--- config.mk ---
export PLATFORM = asap7
export DESIGN_NAME = alu_mc
export DESIGN_NICKNAME = d
export VERILOG_FILES = /design/src/rtl/alu_mc.sv
export SDC_FILE = /design/constraint.sdc
export NUM_CORES = 1
export LEC_CHECK = 0
export BUFFER_PORTS_ARGS = -buffer_cell BUFx4_ASAP7_75t_R
export CORE_ASPECT_RATIO = 0.9
export CORE_MARGIN = 2.5
export CORE_UTILIZATION = 57
export CORNER = TC
export DETAILED_ROUTE_END_ITERATION = 8
export MAX_ROUTING_LAYER = M5
export PLACE_DENSITY = 0.82
export SLEW_MARGIN = 20
export SYNTH_ARGS = -nofsm -noshare
export SYNTH_HDL_FRONTEND = slang
export SYNTH_SLANG_ARGS = --single-unit
--- constraint.sdc ---
# times in ps, capacitances in fF
create_clock -name clk -period 480 [get_ports clk]
set_input_delay 96 -clock clk [delete_from_list [all_inputs] [get_ports clk]]
set_output_delay 96 -clock clk [all_outputs]
set_load 1 [all_outputs]
--- src/rtl/alu_mc.sv ---
// Multi-cycle Hack-style ALU with valid/ready handshakes on both sides.
// Define ALU_MC_MUL_EN to add a WIDTH-cycle shift-add multiply mode (mul=1).
module alu_mc #(
  parameter int WIDTH = 16
) (
  input  logic             clk,
  input  logic             rst_n,
  input  logic             in_valid,
  output logic             in_ready,
  input  logic [WIDTH-1:0] x,
  input  logic [WIDTH-1:0] y,
  input  logic             zx,
  input  logic             nx,
  input  logic             zy,
  input  logic             ny,
  input  logic             f,
  input  logic             no,
  input  logic             mul,
  output logic             out_valid,
  input  logic             out_ready,
  output logic [WIDTH-1:0] out,
  output logic             zr,
  output logic             ng,
  output logic             cy,
  output logic             ov,
  output logic             busy
);

  typedef enum logic [1:0] {IDLE = 2'd0, MUL = 2'd1, DONE = 2'd2} state_e;

  state_e           state_q, state_d;
  logic [WIDTH-1:0] out_q, out_d;
  logic             cy_q, cy_d, ov_q, ov_d;

  logic [WIDTH-1:0] xz, yz, xp, yp, r, std_out;
  logic [WIDTH:0]   sum;
  logic             std_cy, std_ov;

  always_comb begin
    xz      = zx ? '0 : x;
    yz      = zy ? '0 : y;
    xp      = nx ? ~xz : xz;
    yp      = ny ? ~yz : yz;
    sum     = {1'b0, xp} + {1'b0, yp};
    r       = f ? sum[WIDTH-1:0] : (xp & yp);
    std_out = no ? ~r : r;
    std_cy  = f & sum[WIDTH];
    // Overflow: both addends share a sign that the sum does not.
    std_ov  = f & (xp[WIDTH-1] == yp[WIDTH-1]) & (sum[WIDTH-1] != xp[WIDTH-1]);
  end

`ifdef ALU_MC_MUL_EN
  localparam int CNT_W = (WIDTH > 2) ? $clog2(WIDTH) : 1;

  logic [CNT_W-1:0] cnt_q, cnt_d;
  logic [WIDTH-1:0] acc_q, acc_d, mcand_q, mcand_d, mplier_q, mplier_d, acc_step;
  logic             no_q, no_d;
`else
  logic unused_mul;
  assign unused_mul = mul;
`endif

  always_comb begin
    // NOTE: every combinational output gets a default first so no path infers a latch.
    state_d = state_q;
    out_d   = out_q;
    cy_d    = cy_q;
    ov_d    = ov_q;
`ifdef ALU_MC_MUL_EN
    acc_d    = acc_q;
    mcand_d  = mcand_q;
    mplier_d = mplier_q;
    cnt_d    = cnt_q;
    no_d     = no_q;
    acc_step = mplier_q[0] ? acc_q + mcand_q : acc_q;
`endif
    case (state_q)
      IDLE: begin
        if (in_valid) begin
`ifdef ALU_MC_MUL_EN
          if (mul) begin
            state_d  = MUL;
            acc_d    = '0;
            mcand_d  = xp;
            mplier_d = yp;
            cnt_d    = '0;
            no_d     = no;
          end else
`endif
          begin
            state_d = DONE;
            out_d   = std_out;
            cy_d    = std_cy;
            ov_d    = std_ov;
          end
        end
      end
`ifdef ALU_MC_MUL_EN
      MUL: begin
        acc_d    = acc_step;
        mcand_d  = mcand_q << 1;
        mplier_d = mplier_q >> 1;
        cnt_d    = cnt_q + CNT_W'(1);
        // The last of WIDTH steps writes the result directly so DONE follows at once.
        if (cnt_q == CNT_W'(WIDTH - 1)) begin
          state_d = DONE;
          out_d   = no_q ? ~acc_step : acc_step;
          cy_d    = 1'b0;
          ov_d    = 1'b0;
        end
      end
`endif
      DONE: begin
        if (out_ready) state_d = IDLE;
      end
      default: state_d = IDLE;
    endcase
  end

  // NOTE: sequential state uses non-blocking assignments only.
  always_ff @(posedge clk) begin
    if (!rst_n) begin
      state_q <= IDLE;
      out_q   <= '0;
      cy_q    <= 1'b0;
      ov_q    <= 1'b0;
`ifdef ALU_MC_MUL_EN
      cnt_q   <= '0;
`endif
    end else begin
      state_q <= state_d;
      out_q   <= out_d;
      cy_q    <= cy_d;
      ov_q    <= ov_d;
`ifdef ALU_MC_MUL_EN
      cnt_q   <= cnt_d;
`endif
    end
  end

`ifdef ALU_MC_MUL_EN
  // NOTE: multiply datapath is left unreset; it is fully loaded on every accept.
  always_ff @(posedge clk) begin
    acc_q    <= acc_d;
    mcand_q  <= mcand_d;
    mplier_q <= mplier_d;
    no_q     <= no_d;
  end
`endif

  assign in_ready  = (state_q == IDLE);
  assign out_valid = (state_q == DONE);
  assign busy      = (state_q != IDLE);
  assign out       = out_q;
  assign zr        = (out_q == '0);
  assign ng        = out_q[WIDTH-1];
  assign cy        = cy_q;
  assign ov        = ov_q;

endmodule

After elaboration in Yosys (flattened, before gate mapping)
Cells that the tools add are included.
Word-level totals
  latch bits: 0
  memory bits (read-only): 0
  output and inout port bits: 23
  register bits: 20
  memories kept: 0
  input bits: 43
  RAM bits: 0
  word-level logic and storage cells: 31
Operators by class
  $mul: 0
  shift operators: 0
  reductions and logical operators: 5
  mux-type cells: 9
  bitwise operators: 7
  equal/unequal tests: 5
  divide/modulo/power cells: 0
  $lt $le $gt $ge: 0
  $add $sub $neg: 1
Operators by type and width (number)
  $mux W16: 6
  $not A16 Y16: 3
  $add A16 B16 Y17: 1
  $and A16 B16 Y16: 1
  $logic_not A16 Y1: 1
  $mux W2: 2
  $pmux W2 S2: 1
  $reduce_and A2 Y1: 2
  $and A1 B1 Y1: 3
  $eq A2 B2 Y1 const B: 1
  $logic_not A2 Y1: 1
  $ne A2 B1 Y1 const B: 1
  $ne A2 B2 Y1 const B: 1
  $reduce_bool A2 Y1: 1
  $eq A1 B1 Y1: 1
  $ne A1 B1 Y1: 1

Longest topological paths before layout
Gate-level depths: netlist of the first run.
  word-level depth: 7
  gate-level depth with buffers: 12

Worst setup path before layout of the first run
No wires, ideal clock.
  kind: input to register
  from: in zy
  to: reg out_q[12], in the netlist out[12]
  setup slack: 41.7 ps
  data required time: 459.9 ps
  setup time: 20.1 ps
  stages: 12
  arrival: 418.2 ps
  path buffers: 1
  cell sequence: INVx2 -> BUFx2 -> AND2x2 -> XNOR2x2 -> INVx1 -> FAx1 -> OA21x2 -> OA21x2 -> OA31x2 -> OA211x2 -> XNOR2x2 -> OA211x2
On the way
  longest elaborated chain between the ends: 7
  elaborated cells on any way between the ends: 8
  classes of those cells: 1 x add/sub; 4 x mux; 3 x bitwise
RTL lines
  start, declared: line 14  | input logic zy,
  $mux W16 *: line 41  | yz = zy ? '0 : y;
  $not A16 Y16: line 43  | yp = ny ? ~yz : yz;
  $mux W16 *: line 43
  $add A16 B16 Y17 or $and A16 B16 Y16 (tied branches): line 44, 45
  $mux W16 *: line 45  | r = f ? sum[WIDTH-1:0] : (xp & yp);
  $not A16 Y16: line 46  | std_out = no ? ~r : r;
  $mux W16 *: line 46
  end signal, assigned: line 132  | out_q <= out_d;
  end, declared: line 32  | logic [WIDTH-1:0] out_q, out_d;
Every way passes the cells marked *; elsewhere a longest branch is shown, timed or not.
A chain may end at the register's enable or synchronous reset.

Final worst setup path of the first run
  from: in zy
  to: reg out_q[15], in the netlist out[15]
The elaborated chain is that of the path after synthesis.

==> results of run 1 <==
[synth_stat cells (all sizes together), types with 13 or more instances]
| cell | number | area share [%] |
|---|---|---|
| BUF | 23 | 4.0 |
| NOR2 | 17 | 3.2 |
| AND3 | 20 | 3.8 |
| NAND2 | 18 | 3.4 |
| AO21 | 34 | 6.5 |
| OR3 | 18 | 3.4 |
| XNOR2 | 45 | 16 |
| DFFHQN | 19 | 12 |
| OA211 | 19 | 4.8 |
| AND2 | 30 | 5.7 |
| OR2 | 13 | 2.5 |
| OA21 | 33 | 7.3 |
| INV | 49 | 4.8 |
[layer usage]
layer	GRT usage (%)	share of wire (%)
M2	13.4	41
M3	11.1	45
M4	2.66	12
M5	1.18	2.8
M6	-	0
M7	-	0
[worst max path at each step]
| stage | startpoint | end | slack [ps] | depth (start not counted) |
|---|---|---|---|---|
| floorplan | zy | out[12] | 42 | 12 |
| global placement | zy | out[15] | 27 | 11 |
| detailed placement | zy | out[15] | 22 | 11 |
| CTS | zy | out[15] | 76 | 11 |
| global route | zy | out[15] | 67 | 11 |
| finish | zy | out[15] | 75 | 11 |
[stage by stage]
| step | hold WS, ps | area, µm² | utilization, % |
|---|---|---|---|
| 6_report | 74.0 | 53.8 | 70.7 |
| 5_1_grt | 78.2 | 53.8 | 70.7 |
| 4_1_cts | 75.3 | 53.8 | 70.7 |
| 3_5_place_dp | 76.0 | 53.4 | 70.1 |
| 3_3_place_gp | 75.6 | 53.4 | 70.1 |
| 2_1_floorplan | 72.1 | 46.0 | - |
[logic make-up after synthesis]
| kind of cell | Yosys count |
|---|---|
| buf+inv | 72 |
| simple gates | 143 |
| compound gates | 120 |
| flops | 19 |
| xor+xnor | 50 |
| fa+ha+maj | 11 |
[worst max-delay path, cell delays in order]
cell and delay, ps:
BUFx4 24, INVx2 25, BUFx3 34, AND2x2 25, XNOR2x1 29, XNOR2x2 45, OR4x1 39, OR3x1 29
OA211x2 43, AOI21x1 16, OA31x2 29
[report_power, final]
part	switching (mW)	total (mW)	internal, mW
clock network	0.0140	0.0291	0.0152
registers	0.00362	0.0573	0.0537
logic	0.0688	0.158	0.0895
[state kept, by name (all words and copies together) (netlist names)]
register  count
ov            1
cy            1
state_q       1
out          16
[cell type report]
cell class | instances | share of cell area, %
inverters | 49 | 4.09
multi-input cells | 324 | 67.7
repair buffers | 73 | 13.8
clock buffers | 4 | 0.786
flip-flops and latches | 19 | 10.3
well taps | 60 | 3.25
==> qor.csv, run 1 <==
metric,value,unit
status,"finished, final reports clean",
layout cell share with drive strength beyond 1,50.5,%
post-CTS sizing,0,
via count,3673,
Worst Max-Slew Pin Slew,186,ps
crit share post-route,84.4,%
Ys Warns,1,
worst reg2reg startpoint,state_q[1],
# setup viols final,0,
Core Footprint,76.1,µm²
CP Data Required Time,512,ps
Crit Path Max Fanout,13,
fin crit period,405,ps
unrepaired setup endpoints after global routing,false,
MaxCap Viol Count,0,
cells on worst reg2reg path,3,
DRT antenna net count,0,
cell row count,30,
M4 routed wirelength,114,µm
initial core utilization,60.5,%
vias in the first global route,3336,
die width,14.5,µm
CTS root buf,BUFx2,
synthesis-to-layout area growth,16.9,%
DRC violations left,0,
fraction of the mapped netlist area in adder cells,3.29,%
hold depth,3,
fillers,443,
Chip Height,13.5,µm
GRT Util Overall,7.61,%
syn_nets,459,
"Top FF cell, synth",DFFHQNx1,
Port Buffer Count,64,
share of the yosys chip area belonging to registers,12.0,%
Syn Inst Count,415,
FMAX,2.47,GHz
clk_skew,2.65,ps
Synth Register Bits,19,
"most common cell after layout, fill and taps aside",BUFx4,
Hold Fails Final Rpt,0,
FF-to-FF End,cy,
Design Power,0.245,mW
TritonCTS Sinks,19,
Worst Slack Setup Final,74.7,ps
"commonest non-fill, non-tap cells in the layout","BUFx4, INVx1, XNOR2x2",
crit start category,input port,
WL per Instance,1.85,µm
TritonCTS clock tree,built,
hold path endpoint,out[14],
"Arr. time, crit path",438,ps
clock tree buffer depth,2,
post-synthesis xor/xnor area fraction,17.5,%
r2r setup slk,231,ps
Post-Syn Area per Cell,0.111,µm²
synthesized cell area,46.0,µm²
grt total ovfl,0,
placed cells,525,
Slew Limit Fails,0,
global-route wire length before repair,1.57,mm
Hold Crit Class,reg2reg,
largest net degree at the start of global routing,30,
RD Place Congestion,0.584,
Boundary Pins,66,
H-tree level count,1,
largest family of logic cells by synthesized area,compound AO/OA/AOI/OAI gates,
Worst slew margin,42.0,%
Vias/cell,6.94,
M2 Routed Length,398,µm
Leak,44.7,nW
postcts setup bufs,0,
Simple-Gate Fraction of Synth Area,29.0,%
TritonRoute pass-1 iters,2,
Crit Path Category,in2reg,
asr flop ratio synth,0,%
total routed wirelength,977,µm
ANT cells,0,
FF+latch area,5.54,µm²
Final Non-Filler Cells,529,
Nets,514,
PwrDens,4550,mW/mm²
cts hold-fix bufs,0,
CP Capture Type,flop,
maximum VDD drop,1.78,mV
First DRT Iteration DRCs,91,
DP Worst Slack,22.3,ps
M3 routed WL,436,µm
clk slew on worst S/H paths,30,ps
hold_sp,out[14],
die area,196,µm²
setup TNS,0,ps
synth unique cells,36,
CTS buffer count,3,
compound-gate portion of the synthesized area,29.3,%
multi-input logic area,36.4,µm²
later-pin clock latency in the skew report,45,ps
post-DP HPWL,850,µm
(Power assumes the default switching activity.)
==> run 2, diff against run 1 <==
Settings changed: ABC_AREA set to 1, CORE_UTILIZATION 57 to 52, PLACE_DENSITY 0.82 to 0.8.
Clock period 480 ps to 333 ps, I/O delays scaled along.
==> run 2 against run 1 <==
  * Global-route usage shrank 0.66 points
  * Total power rose by 64%
  * Final area is 4.4% higher
  * Critical endpoint is now out[8]
  * Sequential power increased by 44%
  * Clock-buffer cell count unchanged
  * Critical path type unchanged
  * Largest power group unchanged
  * First-iteration DRC count fell by 60%
  * Die area rose by 1.8%
  * Wire length decreased by 12%
==> qor.csv, run 2 <==
metric,value,unit
status,"finished, final reports clean",
DRT antenna net count,0,
H-tree level count,1,
CTS root buf,BUFx2,
r2r setup slk,106,ps
total routed wirelength,856,µm
initial core utilization,54.0,%
post-DP HPWL,803,µm
worst reg2reg startpoint,state_q[1],
Port Buffer Count,64,
fin crit period,320,ps
Worst slew margin,54.1,%
largest net degree at the start of global routing,25,
CTS buffer count,3,
GRT Util Overall,6.95,%
hold depth,2,
layout cell share with drive strength beyond 1,47.8,%
synthesized cell area,43.2,µm²
Hold Fails Final Rpt,0,
postcts setup bufs,0,
P_int,0.247,mW
Synth Register Bits,19,
hold_sp,rst_n,
Ys Warns,1,
die area,199,µm²
sequential group share of total power,20.5,%
M3 routed WL,378,µm
cells on worst reg2reg path,4,
CP Data Required Time,365,ps
Synth top cells by count,"NAND2x1, XOR2x2, INVx1, NOR2x1, AOI21x1",
share of the yosys chip area belonging to registers,12.8,%
clk slew on worst S/H paths,31,ps
Worst Max-Slew Pin Slew,147,ps
synth unique cells,28,
Crit Path Category,in2reg,
max reg flops,16,
First DRT Iteration DRCs,36,
crit share post-route,96.2,%
TritonRoute pass-1 iters,2,
"top cells by area, synth","XOR2x2, DFFHQNx1, NAND2x1",
M2 Routed Length,331,µm
cell accounting for the most synthesized area,XOR2x2,
synthesis-to-layout area growth,30.0,%
cell row count,31,
Syn Inst Count,389,
clock share of power,7.8,%
Slew Limit Fails,0,
M4 routed wirelength,126,µm
Hold Crit Class,in2reg,
Worst Slack Setup Final,12.5,ps
DRC violations left,0,
maximum VDD drop,2.29,mV
Vias/cell,5.64,
Comb pwr share,71.6,%
crit start category,input port,
die width,14.6,µm
Chip Height,13.6,µm
WL per Instance,1.52,µm
most common cell in the netlist,NAND2x1,
syn_nets,433,
global-route wire length before repair,1.43,mm
Crit Path Max Fanout,13,
Nets,547,
# setup viols final,0,
CP Capture Type,flop,
clock tree buffer depth,2,
PwrDens,7170,mW/mm²
Sw Ratio,38.7,%
"Arr. time, crit path",353,ps
ANT cells,0,
via count,3180,
clk_skew,3.70,ps
unrepaired setup endpoints after global routing,false,
DP Worst Slack,-42.9,ps
fillers,472,
Leak,46.8,nW
grt total ovfl,0,
Boundary Pins,66,
net switching power,0.156,mW
vias in the first global route,3213,
post-synth top area share,21.9,%
later-pin clock latency in the skew report,45,ps
TritonCTS clock tree,built,
FMAX,3.12,GHz
Design Power,0.402,mW
TritonCTS Sinks,19,
Post-Syn Area per Cell,0.111,µm²
"commonest non-fill, non-tap cells in the layout","BUFx4, NAND2x1, XOR2x2",
asr flop ratio synth,0,%
"Top FF cell, synth",DFFHQNx1,
MaxCap Viol Count,0,
top layer used by detailed routing,M5,
RD Place Congestion,0.581,
"most common cell after layout, fill and taps aside",BUFx4,
Core Footprint,80.0,µm²
CP Launch Point,zy,
run 2: cell count changes after synthesis, moves of 10 or more:
| cell | before | now |
|---|---|---|
| MAJx2 | 10 | 0 |
| BUFx2 | 19 | 8 |
| XNOR2x2 | 41 | 5 |
| AOI21x1 | 6 | 31 |
| OA211x2 | 19 | 1 |
| NAND2x1 | 18 | 63 |
| AND3x1 | 20 | 2 |
| NOR2x1 | 17 | 41 |
| AO21x1 | 34 | 24 |
| INVx1 | 45 | 58 |
| XOR2x2 | 5 | 59 |
| OR3x1 | 18 | 0 |
| AND2x2 | 30 | 7 |
run 2: path summary, 6_finish.rpt:
check	to
max	out[8]
min	state_q[1]
max reg2reg	out[4]
min reg2reg	out[10]
run 2: power by group through the flow:
stage	sequential [mW]	clock, mW	combinational (mW)
3_3_place_gp	0.0854	0	0.286
3_5_place_dp	0.0856	0	0.290
5_1_grt	0.0832	0.0341	0.303
2_1_floorplan	0.0847	0	0.215
6_report	0.0826	0.0316	0.288
4_1_cts	0.0827	0.0321	0.290
run 2: per-stage QoR:
step                      std cells  util, %  setup TNS, ps  hold WS [ps]  instance area [µm²]
after CTS                       564     70.1              0          50.3                 56.1
after global placement          560     69.8           -458          70.4                 55.8
after floorplan                 389        -          -32.7          67.8                 44.2
after global routing            564     70.2              0          49.4                 56.2
after detailed placement        560     69.8           -502          70.4                 55.8
final                           564     70.2              0          51.9                 56.2
run 2: layout make-up:
type	count	area (µm²)	share of cell area (%)
clock buffer	4	0.292	0.519
sequential	19	5.54	9.86
tap	62	1.81	3.22
multi-input combinational	294	33.2	59.2
inverter	61	3.27	5.82
timing repair buffer	124	12.0	21.4
run 2: layer usage:
metal | global-route usage [%] | vias up
M5 | 1.03 | 0
M6 | - | 0
M3 | 10.4 | 109
M7 | - | -
M1 | - | 1432
M4 | 3.49 | 17
M2 | 11.1 | 1622
run 2: timing repair:
item	in CTS	in global routing
resized for setup	0	1
hold buffers	0	0
endpoints found under the setup margin	0	2
run 2: kinds of logic after synthesis:
family | Yosys count | share of synthesized area [%]
and+or+nand+nor | 130 | 27.8
AOI/OAI and AO/OA | 98 | 24.1
buffers and inverters | 76 | 10.6
xor gates and xnor gates | 65 | 24.2
DFF | 19 | 12.8
adders and majority gates | 1 | 0.473
run 2: worst max-delay path, stage by stage:
cell and delay, ps:
BUFx4 31, CKINVDCx16 13, NAND2x2 13, XOR2x2 31, NOR2x2 15, FAx1 18
INVx1 17, AOI21x1 12, OAI21x1 23, NAND2x1 15, AOI21x1 22, NOR2x1 16
XOR2x2 36, OA21x2 20
